### config.mk
export PLATFORM = asap7
export DESIGN_NAME = divide_unit_flat
export DESIGN_NICKNAME = d
export VERILOG_FILES = /design/src/rtl/arith_pkg.sv /design/src/rtl/divide_unit_if.sv /design/src/rtl/div_step.sv /design/src/rtl/divide_unit.sv /design/src/flat_wrapper.sv
export SDC_FILE = /design/constraint.sdc
export NUM_CORES = 1
export LEC_CHECK = 0
export ABC_AREA = 1
export BUFFER_PORTS_ARGS = -buffer_cell BUFx4_ASAP7_75t_R
export CELL_PAD_IN_SITES_DETAIL_PLACEMENT = 0
export CELL_PAD_IN_SITES_GLOBAL_PLACEMENT = 1
export CORE_MARGIN = 1
export CORE_UTILIZATION = 45
export CORNER = TC
export DETAILED_ROUTE_END_ITERATION = 10
export PLACE_DENSITY = 0.91
export SYNTH_ARGS = -nofsm -noshare
export SYNTH_HDL_FRONTEND = slang
export SYNTH_SLANG_ARGS = --single-unit
### constraint.sdc
# times in ps, capacitances in fF
create_clock -name clk -period 570 [get_ports clk]
set_input_delay 85.5 -clock clk [delete_from_list [all_inputs] [get_ports clk]]
set_output_delay 85.5 -clock clk [all_outputs]
set_load 2 [all_outputs]
### src/rtl/arith_pkg.sv
// Shared sign-magnitude definitions for the lane's arithmetic units.
package arith_pkg;

  typedef enum logic [1:0] {
    IDLE = 2'd0,
    CALC = 2'd1,
    DONE = 2'd2
  } state_t;

  localparam int SM_W       = 16;
  localparam int SM_SIGN    = SM_W - 1;
  localparam int SM_MAG_MSB = SM_W - 2;

  function automatic logic sm_sign(input logic [SM_W-1:0] v);
    return v[SM_SIGN];
  endfunction

  function automatic logic [SM_MAG_MSB:0] sm_mag(input logic [SM_W-1:0] v);
    return v[SM_MAG_MSB:0];
  endfunction

endpackage

### src/rtl/divide_unit_if.sv
// Issue-side start/done handshake and operand/result bus of the divider.
interface divide_unit_if #(
  parameter int N = 32
);
  logic         start;
  logic [N-1:0] a;
  logic [N-1:0] b;
  logic         busy;
  logic         done;
  logic [N-1:0] c;
  logic         cout;
  logic         zero;
  logic         overflow;
  logic         neg;

  modport master (
    output start, a, b,
    input  busy, done, c, cout, zero, overflow, neg
  );

  modport slave (
    input  start, a, b,
    output busy, done, c, cout, zero, overflow, neg
  );
endinterface

### src/rtl/div_step.sv
// One restoring-division step: shift in a dividend bit, trial-subtract, restore.
module div_step
  import arith_pkg::*;
#(
  parameter int MAG_W = SM_MAG_MSB + 1
) (
  input  logic [MAG_W-1:0] rem_i,
  input  logic             msb_i,
  input  logic [MAG_W-1:0] div_i,
  output logic [MAG_W-1:0] next_rem_o,
  output logic             q_bit_o
);
  logic [MAG_W:0] shifted;
  logic [MAG_W:0] diff;

  assign shifted = {rem_i, msb_i};
  assign diff    = shifted - {1'b0, div_i};

  // rem_i < div_i always holds, so the borrow bit alone tells whether the trial fits
  assign q_bit_o    = ~diff[MAG_W];
  assign next_rem_o = q_bit_o ? diff[MAG_W-1:0] : shifted[MAG_W-1:0];
endmodule

### src/rtl/divide_unit.sv
// Iterative sign-magnitude divider, one quotient bit per clock.
// Build option DIVIDE_REMAINDER_EN packs the signed remainder into c[N-1:W].
module divide_unit
  import arith_pkg::*;
#(
  parameter int N = 32,
  parameter int W = SM_W
) (
  input logic          clk,
  input logic          rst_n,
  divide_unit_if.slave bus
);
  localparam int MAG_W = W - 1;
  localparam int CNT_W = $clog2(W);

  state_t           state_q, state_d;
  logic [CNT_W-1:0] cnt_q, cnt_d;
  logic [MAG_W-1:0] dvd_q, dvd_d;
  logic [MAG_W-1:0] div_q, div_d;
  logic [MAG_W-1:0] rem_q, rem_d;
  logic             sign_q, sign_d;
  logic [N-1:0]     c_q, c_d;
  logic             cout_q, cout_d, zero_q, zero_d;
  logic             ovf_q, ovf_d, neg_q, neg_d, done_q, done_d;
`ifdef DIVIDE_REMAINDER_EN
  logic             dsign_q, dsign_d;
`endif
  logic [MAG_W-1:0] step_rem;
  logic             step_q;
  logic [MAG_W-1:0] mag;
  logic             unused_hi;

  assign unused_hi = ^{bus.a[N-1:W], bus.b[N-1:W]};

  div_step #(.MAG_W(MAG_W)) u_step (
    .rem_i      (rem_q),
    .msb_i      (dvd_q[MAG_W-1]),
    .div_i      (div_q),
    .next_rem_o (step_rem),
    .q_bit_o    (step_q)
  );

  always_comb begin
    state_d = state_q;
    cnt_d   = cnt_q;
    dvd_d   = dvd_q;
    div_d   = div_q;
    rem_d   = rem_q;
    sign_d  = sign_q;
    c_d     = c_q;
    cout_d  = cout_q;
    zero_d  = zero_q;
    ovf_d   = ovf_q;
    neg_d   = neg_q;
    done_d  = 1'b0;
    mag     = '0;
`ifdef DIVIDE_REMAINDER_EN
    dsign_d = dsign_q;
`endif
    unique case (state_q)
      IDLE: begin
        if (bus.start) begin
          dvd_d  = sm_mag(bus.a[W-1:0]);
          div_d  = sm_mag(bus.b[W-1:0]);
          rem_d  = '0;
          sign_d = sm_sign(bus.a[W-1:0]) ^ sm_sign(bus.b[W-1:0]);
`ifdef DIVIDE_REMAINDER_EN
          dsign_d = sm_sign(bus.a[W-1:0]);
`endif
          cnt_d   = CNT_W'(W - 1);
          state_d = (sm_mag(bus.b[W-1:0]) == '0) ? DONE : CALC;
        end
      end
      CALC: begin
        rem_d = step_rem;
        dvd_d = {dvd_q[MAG_W-2:0], step_q};
        cnt_d = cnt_q - CNT_W'(1);
        if (cnt_q == CNT_W'(1)) state_d = DONE;
      end
      DONE: begin
        done_d  = 1'b1;
        state_d = IDLE;
        ovf_d   = (div_q == '0);
        mag     = ovf_d ? '1 : dvd_q;
        cout_d  = !ovf_d && (rem_q != '0);
        zero_d  = (mag == '0);
        neg_d   = sign_q && (mag != '0);
        c_d          = '0;
        c_d[MAG_W-1:0] = mag;
        c_d[W-1]     = neg_d;
`ifdef DIVIDE_REMAINDER_EN
        c_d[W+MAG_W-1:W] = rem_q;
        c_d[N-1]         = dsign_q && (rem_q != '0);
`endif
      end
      default: state_d = IDLE;
    endcase
  end

  always_ff @(posedge clk or negedge rst_n) begin
    if (!rst_n) begin
      state_q <= IDLE;
      cnt_q   <= '0;
      dvd_q   <= '0;
      div_q   <= '0;
      rem_q   <= '0;
      sign_q  <= 1'b0;
      c_q     <= '0;
      cout_q  <= 1'b0;
      zero_q  <= 1'b0;
      ovf_q   <= 1'b0;
      neg_q   <= 1'b0;
      done_q  <= 1'b0;
`ifdef DIVIDE_REMAINDER_EN
      dsign_q <= 1'b0;
`endif
    end else begin
      state_q <= state_d;
      cnt_q   <= cnt_d;
      dvd_q   <= dvd_d;
      div_q   <= div_d;
      rem_q   <= rem_d;
      sign_q  <= sign_d;
      c_q     <= c_d;
      cout_q  <= cout_d;
      zero_q  <= zero_d;
      ovf_q   <= ovf_d;
      neg_q   <= neg_d;
      done_q  <= done_d;
`ifdef DIVIDE_REMAINDER_EN
      dsign_q <= dsign_d;
`endif
    end
  end

  assign bus.busy     = (state_q != IDLE);
  assign bus.done     = done_q;
  assign bus.c        = c_q;
  assign bus.cout     = cout_q;
  assign bus.zero     = zero_q;
  assign bus.overflow = ovf_q;
  assign bus.neg      = neg_q;
endmodule

### src/flat_wrapper.sv
// flat-port wrapper written by rule: the top's interface ports become plain ports
module divide_unit_flat import arith_pkg::*;
#(
  parameter int N = 32,
  parameter int W = SM_W
)
  (clk, rst_n, bus_start, bus_a, bus_b, bus_busy, bus_done, bus_c, bus_cout, bus_zero, bus_overflow, bus_neg);
  divide_unit_if #(.N(N)) bus_i ();
  input logic clk;
  input logic rst_n;
  input wire logic [$bits(bus_i.start)-1:0] bus_start;
  input wire logic [$bits(bus_i.a)-1:0] bus_a;
  input wire logic [$bits(bus_i.b)-1:0] bus_b;
  output wire logic [$bits(bus_i.busy)-1:0] bus_busy;
  output wire logic [$bits(bus_i.done)-1:0] bus_done;
  output wire logic [$bits(bus_i.c)-1:0] bus_c;
  output wire logic [$bits(bus_i.cout)-1:0] bus_cout;
  output wire logic [$bits(bus_i.zero)-1:0] bus_zero;
  output wire logic [$bits(bus_i.overflow)-1:0] bus_overflow;
  output wire logic [$bits(bus_i.neg)-1:0] bus_neg;
  assign bus_i.start = bus_start;
  assign bus_i.a = bus_a;
  assign bus_i.b = bus_b;
  assign bus_busy = bus_i.busy;
  assign bus_done = bus_i.done;
  assign bus_c = bus_i.c;
  assign bus_cout = bus_i.cout;
  assign bus_zero = bus_i.zero;
  assign bus_overflow = bus_i.overflow;
  assign bus_neg = bus_i.neg;
  divide_unit #(.N(N), .W(W)) u_core (.clk(clk), .rst_n(rst_n), .bus(bus_i));
endmodule
* Yosys cells after proc, flatten, opt, wreduce, memory -nomap -nowiden
Cells that the tools add are included.
** Storage, ports and cells
- Register bits after elaboration :: 73
- Word-level logic and storage cells :: 48
- Input port bits :: 67
- Output and inout port bits :: 38
** Operators by class
- Reduce and logical (&&, ||, !) cells :: 14
- Bitwise logic cells :: 2
- Equal/unequal tests :: 5
- Mux-type cells :: 13
- $add $sub $neg :: 2
** Operators by type and width (count)
- 15-bit 2-to-1 mux :: 4
- 15-bit one-hot mux with 2 select lines :: 2
- 15-bit logical NOT :: 3
- 15-bit nonzero test :: 2
- 16-bit by 15-bit subtractor with 16-bit output :: 1
- 4-bit one-hot mux with 2 select lines :: 1
- 2-bit 2-to-1 mux :: 3
- 2-bit AND reduction :: 3
- 4-bit by 1-bit equality test with 1-bit output (second input constant) :: 1
- 4-bit 2-to-1 mux :: 1
- 2-bit one-hot mux with 2 select lines :: 1
- 2-bit nonzero test :: 2
- 4-bit by 1-bit subtractor with 4-bit output (second input constant) :: 1
- 2-bit by 1-bit equality test with 1-bit output (second input constant) :: 1
- 2-bit equality test (second input constant) :: 1
- 1-bit logical AND :: 2
- 2-bit logical NOT :: 1
- 2-bit by 1-bit inequality test with 1-bit output (second input constant) :: 1
- 2-bit inequality test (second input constant) :: 1
- 1-bit logical NOT :: 1
- 1-bit 2-to-1 mux :: 1
- 1-bit NOT :: 1
- 1-bit XOR :: 1

* Logic depth before layout (Yosys ltp)
- Depth in word-level cells :: 4
- Gate-level depth with buffers :: 12
- Gate-level depth less buffers :: 12

* Cells and area by module
Synthesis repeated with hierarchy kept, for this count alone.
** Second synthesis, totals
- Cells, all modules :: 628
- Area, all modules :: 81.196 µm²
** Modules (own cells, without submodules)
- divide_unit :: cells an instance 372, instances 1, seq. area each 27.294 µm², area an instance 53.931 µm²
- div_step :: cells an instance 256, instances 1, seq. area each 0.000 µm², area an instance 27.265 µm²

* Worst setup path after synthesis
No wires, ideal clock.
- Kind :: reg2reg
- Start point :: register u_core.div_q[1]
- End point :: register u_core.rem_q[3]
- Setup slack :: 247.2 ps
- Buffers on the path :: 1
- Stages on the path, launching flop included :: 11
- Arrival :: 299.7 ps
- Period minus slack after synthesis :: 322.8 ps
- Required time :: 546.9 ps
- Library setup time :: 23.1 ps
- Path through :: DFFASRHQNx1 -> NAND2x1 -> NAND2x1 -> OAI21x1 -> NOR2x1 -> OAI21x1 -> NAND2x1 -> XOR2x2 -> BUFx12f -> NOR2x1 -> OAI21x1
** Between the ends
- Longest elaborated chain between the ends :: 3
** RTL lines
- start, declared :: RTL line divide_unit.sv:19 : logic [MAG_W-1:0] div_q, div_d;
- start signal, assigned :: RTL line divide_unit.sv:121 : div_q <= div_d;
- 16-bit by 15-bit subtractor with 16-bit output :: RTL line div_step.sv:17 : assign diff = shifted - {1'b0, div_i};
- 15-bit 2-to-1 mux :: RTL line div_step.sv:21 : assign next_rem_o = q_bit_o ? diff[MAG_W-1:0] : shifted[MAG_W-1:0];
- 15-bit one-hot mux with 2 select lines :: RTL line divide_unit.sv:60 : unique case (state_q)
- end signal, assigned :: RTL line divide_unit.sv:122 : rem_q <= rem_d;
- end, declared :: RTL line divide_unit.sv:20 : logic [MAG_W-1:0] rem_q, rem_d;
Every way passes these cells.
A chain may end at the register's enable or synchronous reset.

* Final worst setup path
- Start point :: register u_core.div_q[6]
- End point :: register u_core.rem_q[14]
Same word-level chain as after synthesis.

==> out/metrics.csv <==
stage,metric,value,unit
die,die area,226,um^2
drt,Routed WL,1410,um
sta,final hold vios,0,
job,Max Cap Violations,0,
status,status,completed,
setup_path,"Cell Chain, Critical Path",XOR2x1 > NOR2x2 > AOI21x1 > INVx2 > OAI21x1 > NAND2x1 > XOR2x2 > NOR2x1 > OAI21x1,
placed_design,DP Worst Slack,182,ps
setup_path,CP Class,reg2reg,
sta,RSZ-0062 raised after global routing,false,
sta,setup TNS,0,ps
clock_network,CTS tree,done,
placed_design,Buffers on Ports,56,
synth,YS warnings,1,
sta,Slew headroom,0.404,
drt,wire length per cell,1.82,um
sta,period utilisation layout,0.672,
sta,# setup viols final,0,
clock_network,H-tree levels,3,
drt,number of remaining DRC errors,0,
global_route,Total GRT Usage,0.0790,
drt,DR iter-0 viols,135,
setup_path,CP required,616,ps
final_layout,FILL cells,838,
synth,mapped cell area,76.4,um^2
setup_path,Worst Setup SP,u_core.div_q[6],
setup_path,Worst R2R Start,u_core.div_q[6],
final_layout,Ant. Diodes,0,
synth,syn_area_per_cell,0.136,um^2
final_layout,Nets,745,
hold_path,HP Class,in2async,
synth,cell count after synthesis,564,
synth,synth top area cells,"DFFASRHQNx1, OAI21x1, NOR2x1, NAND2x1, AOI22x1",
setup_path,worst reg2reg endpoint,u_core.rem_q[14],
drt,1st-pass router iterations,4,
die,Die Width,15.0,um
setup_path,Worst Path Arrival,429,ps
setup_path,crit path capture,u_core.rem_q[14],
global_route,vias in the first global route,4683,
synth,post-synthesis sequential area ratio,0.357,
global_route,first-pass GRT wire length,2330,um
die,height of the die,15.0,um
global_route,global route overflow,0,
clock_network,CTS Buffer Depth,2,
setup_path,nature of the critical path startpoint,flip-flop,
final_layout,Finished Core Util,0.525,
synth,Yosys cell types,39,
synth,Synth top cells by count,"DFFASRHQNx1, INVx1, NOR2x1, OAI21x1, NAND2x1",
synth,post-synthesis register bit count,72,
die,number of I/O pins,105,
drt,WL M2,552,um
clock_network,PostCTS Resize Cnt,0,
sta,Worst Tran Pin Value,191,ps
synth,Synth top area share,0.357,
setup_path,Critical Path Max Stage Delay,88,ps
synth,Async SR Flop Fraction,1.00,
synth,cell taking the most area after synthesis,DFFASRHQNx1,
setup_path,"setup slack, reg-to-reg",187,ps
placed_design,Final Wtd Congestion,0.558,
sta,Period minus WS final,383,ps
setup_path,cell count of the worst reg-to-reg path,9,
sta,setup ws final,187,ps
drt,M3 Wirelength,682,um
die,Initial Util,0.465,
drt,vias,5057,
final_layout,area delta synth->final,12.9,%
placed_design,hpwl dp,1090,um
global_route,pin count of the biggest net entering global routing,73,
drt,DR WL M4,117,um
setup_path,CP endpoint kind,flip-flop,
clock_network,cts bufs inserted,9,
setup_path,Crit path top cell by count,OAI21x1,
clock_network,CTS Sinks,72,
synth,ys flop type,DFFASRHQNx1,
sta,worst hold slack,44.2,ps
clock_network,postcts setup bufs,0,
clock_network,hold_buf cts,0,
clock_network,"Clk pin slew, worst setup/hold paths",24,ps
sta,max frequency,2.61,GHz
die,# rows,47,
sta,Post-Route Skew,4.64,ps
die,core area,164,um^2
sta,pins over their slew limit,0,
final_layout,proportion of layout cells with a drive suffix above 1,0.216,
drt,DR vias/cell,6.53,
setup_path,Crit-path slowest cell,DFFASRHQNx1,
setup_path,Crit Path Max Fanout,13,
final_layout,storage element area,27.3,um^2
final_layout,multi-input logic area,41.0,um^2
drt,Detail Route Antenna Nets,0,
clock_network,root buf cell,BUFx4,
clock_network,later-pin clock latency in the skew report,65,ps
==> metrics by stage <==
step | std cells | cell area [um^2]
floorplan | 650 | 80.2
CTS | 775 | 86.3
finish | 775 | 86.3
detailed placement | 760 | 84.6
global route | 775 | 86.3
global placement | 760 | 84.6
==> critical path: cells and delay by family, from the launching register on <==
family	cells	cell delay, ps
XOR/XNOR	2	130
AND/OR/NAND/NOR	3	68
flip-flops	1	88
AO/OA/AOI/OAI	3	64
buffers and inverters	1	12
==> worst min path at each step <==
stage / end / depth (start not counted)
3_3_place_gp: u_core.bus.c[3] / 1
3_5_place_dp: u_core.bus.c[0] / 1
5_1_grt: u_core.dvd_q[5] / 3
6_report: u_core.div_q[13] / 1
4_1_cts: u_core.dvd_q[5] / 3
2_1_floorplan: u_core.bus.cout / 1
==> routing by layer <==
layer | vias to the layer above | global-route usage | share of wire
M7 | - | 0 | 0
M6 | 0 | 0 | 0
M5 | 0 | 0.0271 | 0.039
M4 | 57 | 0.0174 | 0.083
M3 | 276 | 0.153 | 0.48
M2 | 2779 | 0.190 | 0.39
M1 | 1945 | - | -
==> placed cells by master, fill, tap and decap left out, drive strengths merged, types with 4 or more instances in the layout <==
cell type,instances
INV,84
DFFASRHQN,72
TIEHI,72
NOR2,71
BUF,70
OAI21,57
NAND2,55
AOI21,34
AOI22,29
AO21,29
XOR2,26
TIELO,16
OR3,13
XNOR2,12
AND2,9
AND3,7
NAND3,6
AND4,6
AND5,4
==> cell type report <==
class	count	share of cell area
Tie cell	88	0.0446
Multi-Input combinational cell	366	0.475
Clock buffer	11	0.0135
Timing Repair Buffer	59	0.0693
Clock inverter	4	0.00642
Inverter	81	0.0429
Tap cell	94	0.0318
Sequential cell	72	0.316
==> state kept, by name, indices dropped and copies added (netlist names) <==
name                 flops
u_core.bus.cout          1
u_core.bus.c            15
u_core.state_q           2
u_core.bus.neg           1
u_core.div_q            15
u_core.cnt_q             4
u_core.sign_q            1
u_core.dvd_q            15
u_core.bus.overflow      1
u_core.rem_q            15
u_core.bus.done          1
u_core.bus.zero          1
==> logic make-up (layout without fill, tap and decap cells) <==
kind of cell | Yosys count | after routing | synth area share
AO/OA/AOI/OAI | 154 | 154 | 0.236
XOR/XNOR | 38 | 38 | 0.0799
adder cells (fa/ha/maj) | 1 | 1 | 0.00267
buffers and inverters | 124 | 155 | 0.105
flip-flops | 72 | 72 | 0.357
other | 2 | 88 | 0.00114
AND/OR/NAND/NOR | 173 | 173 | 0.218
Power is left out: the tool's default activity adds up to more than one toggle a clock period on the data nets, which glitch-free logic cannot reach.
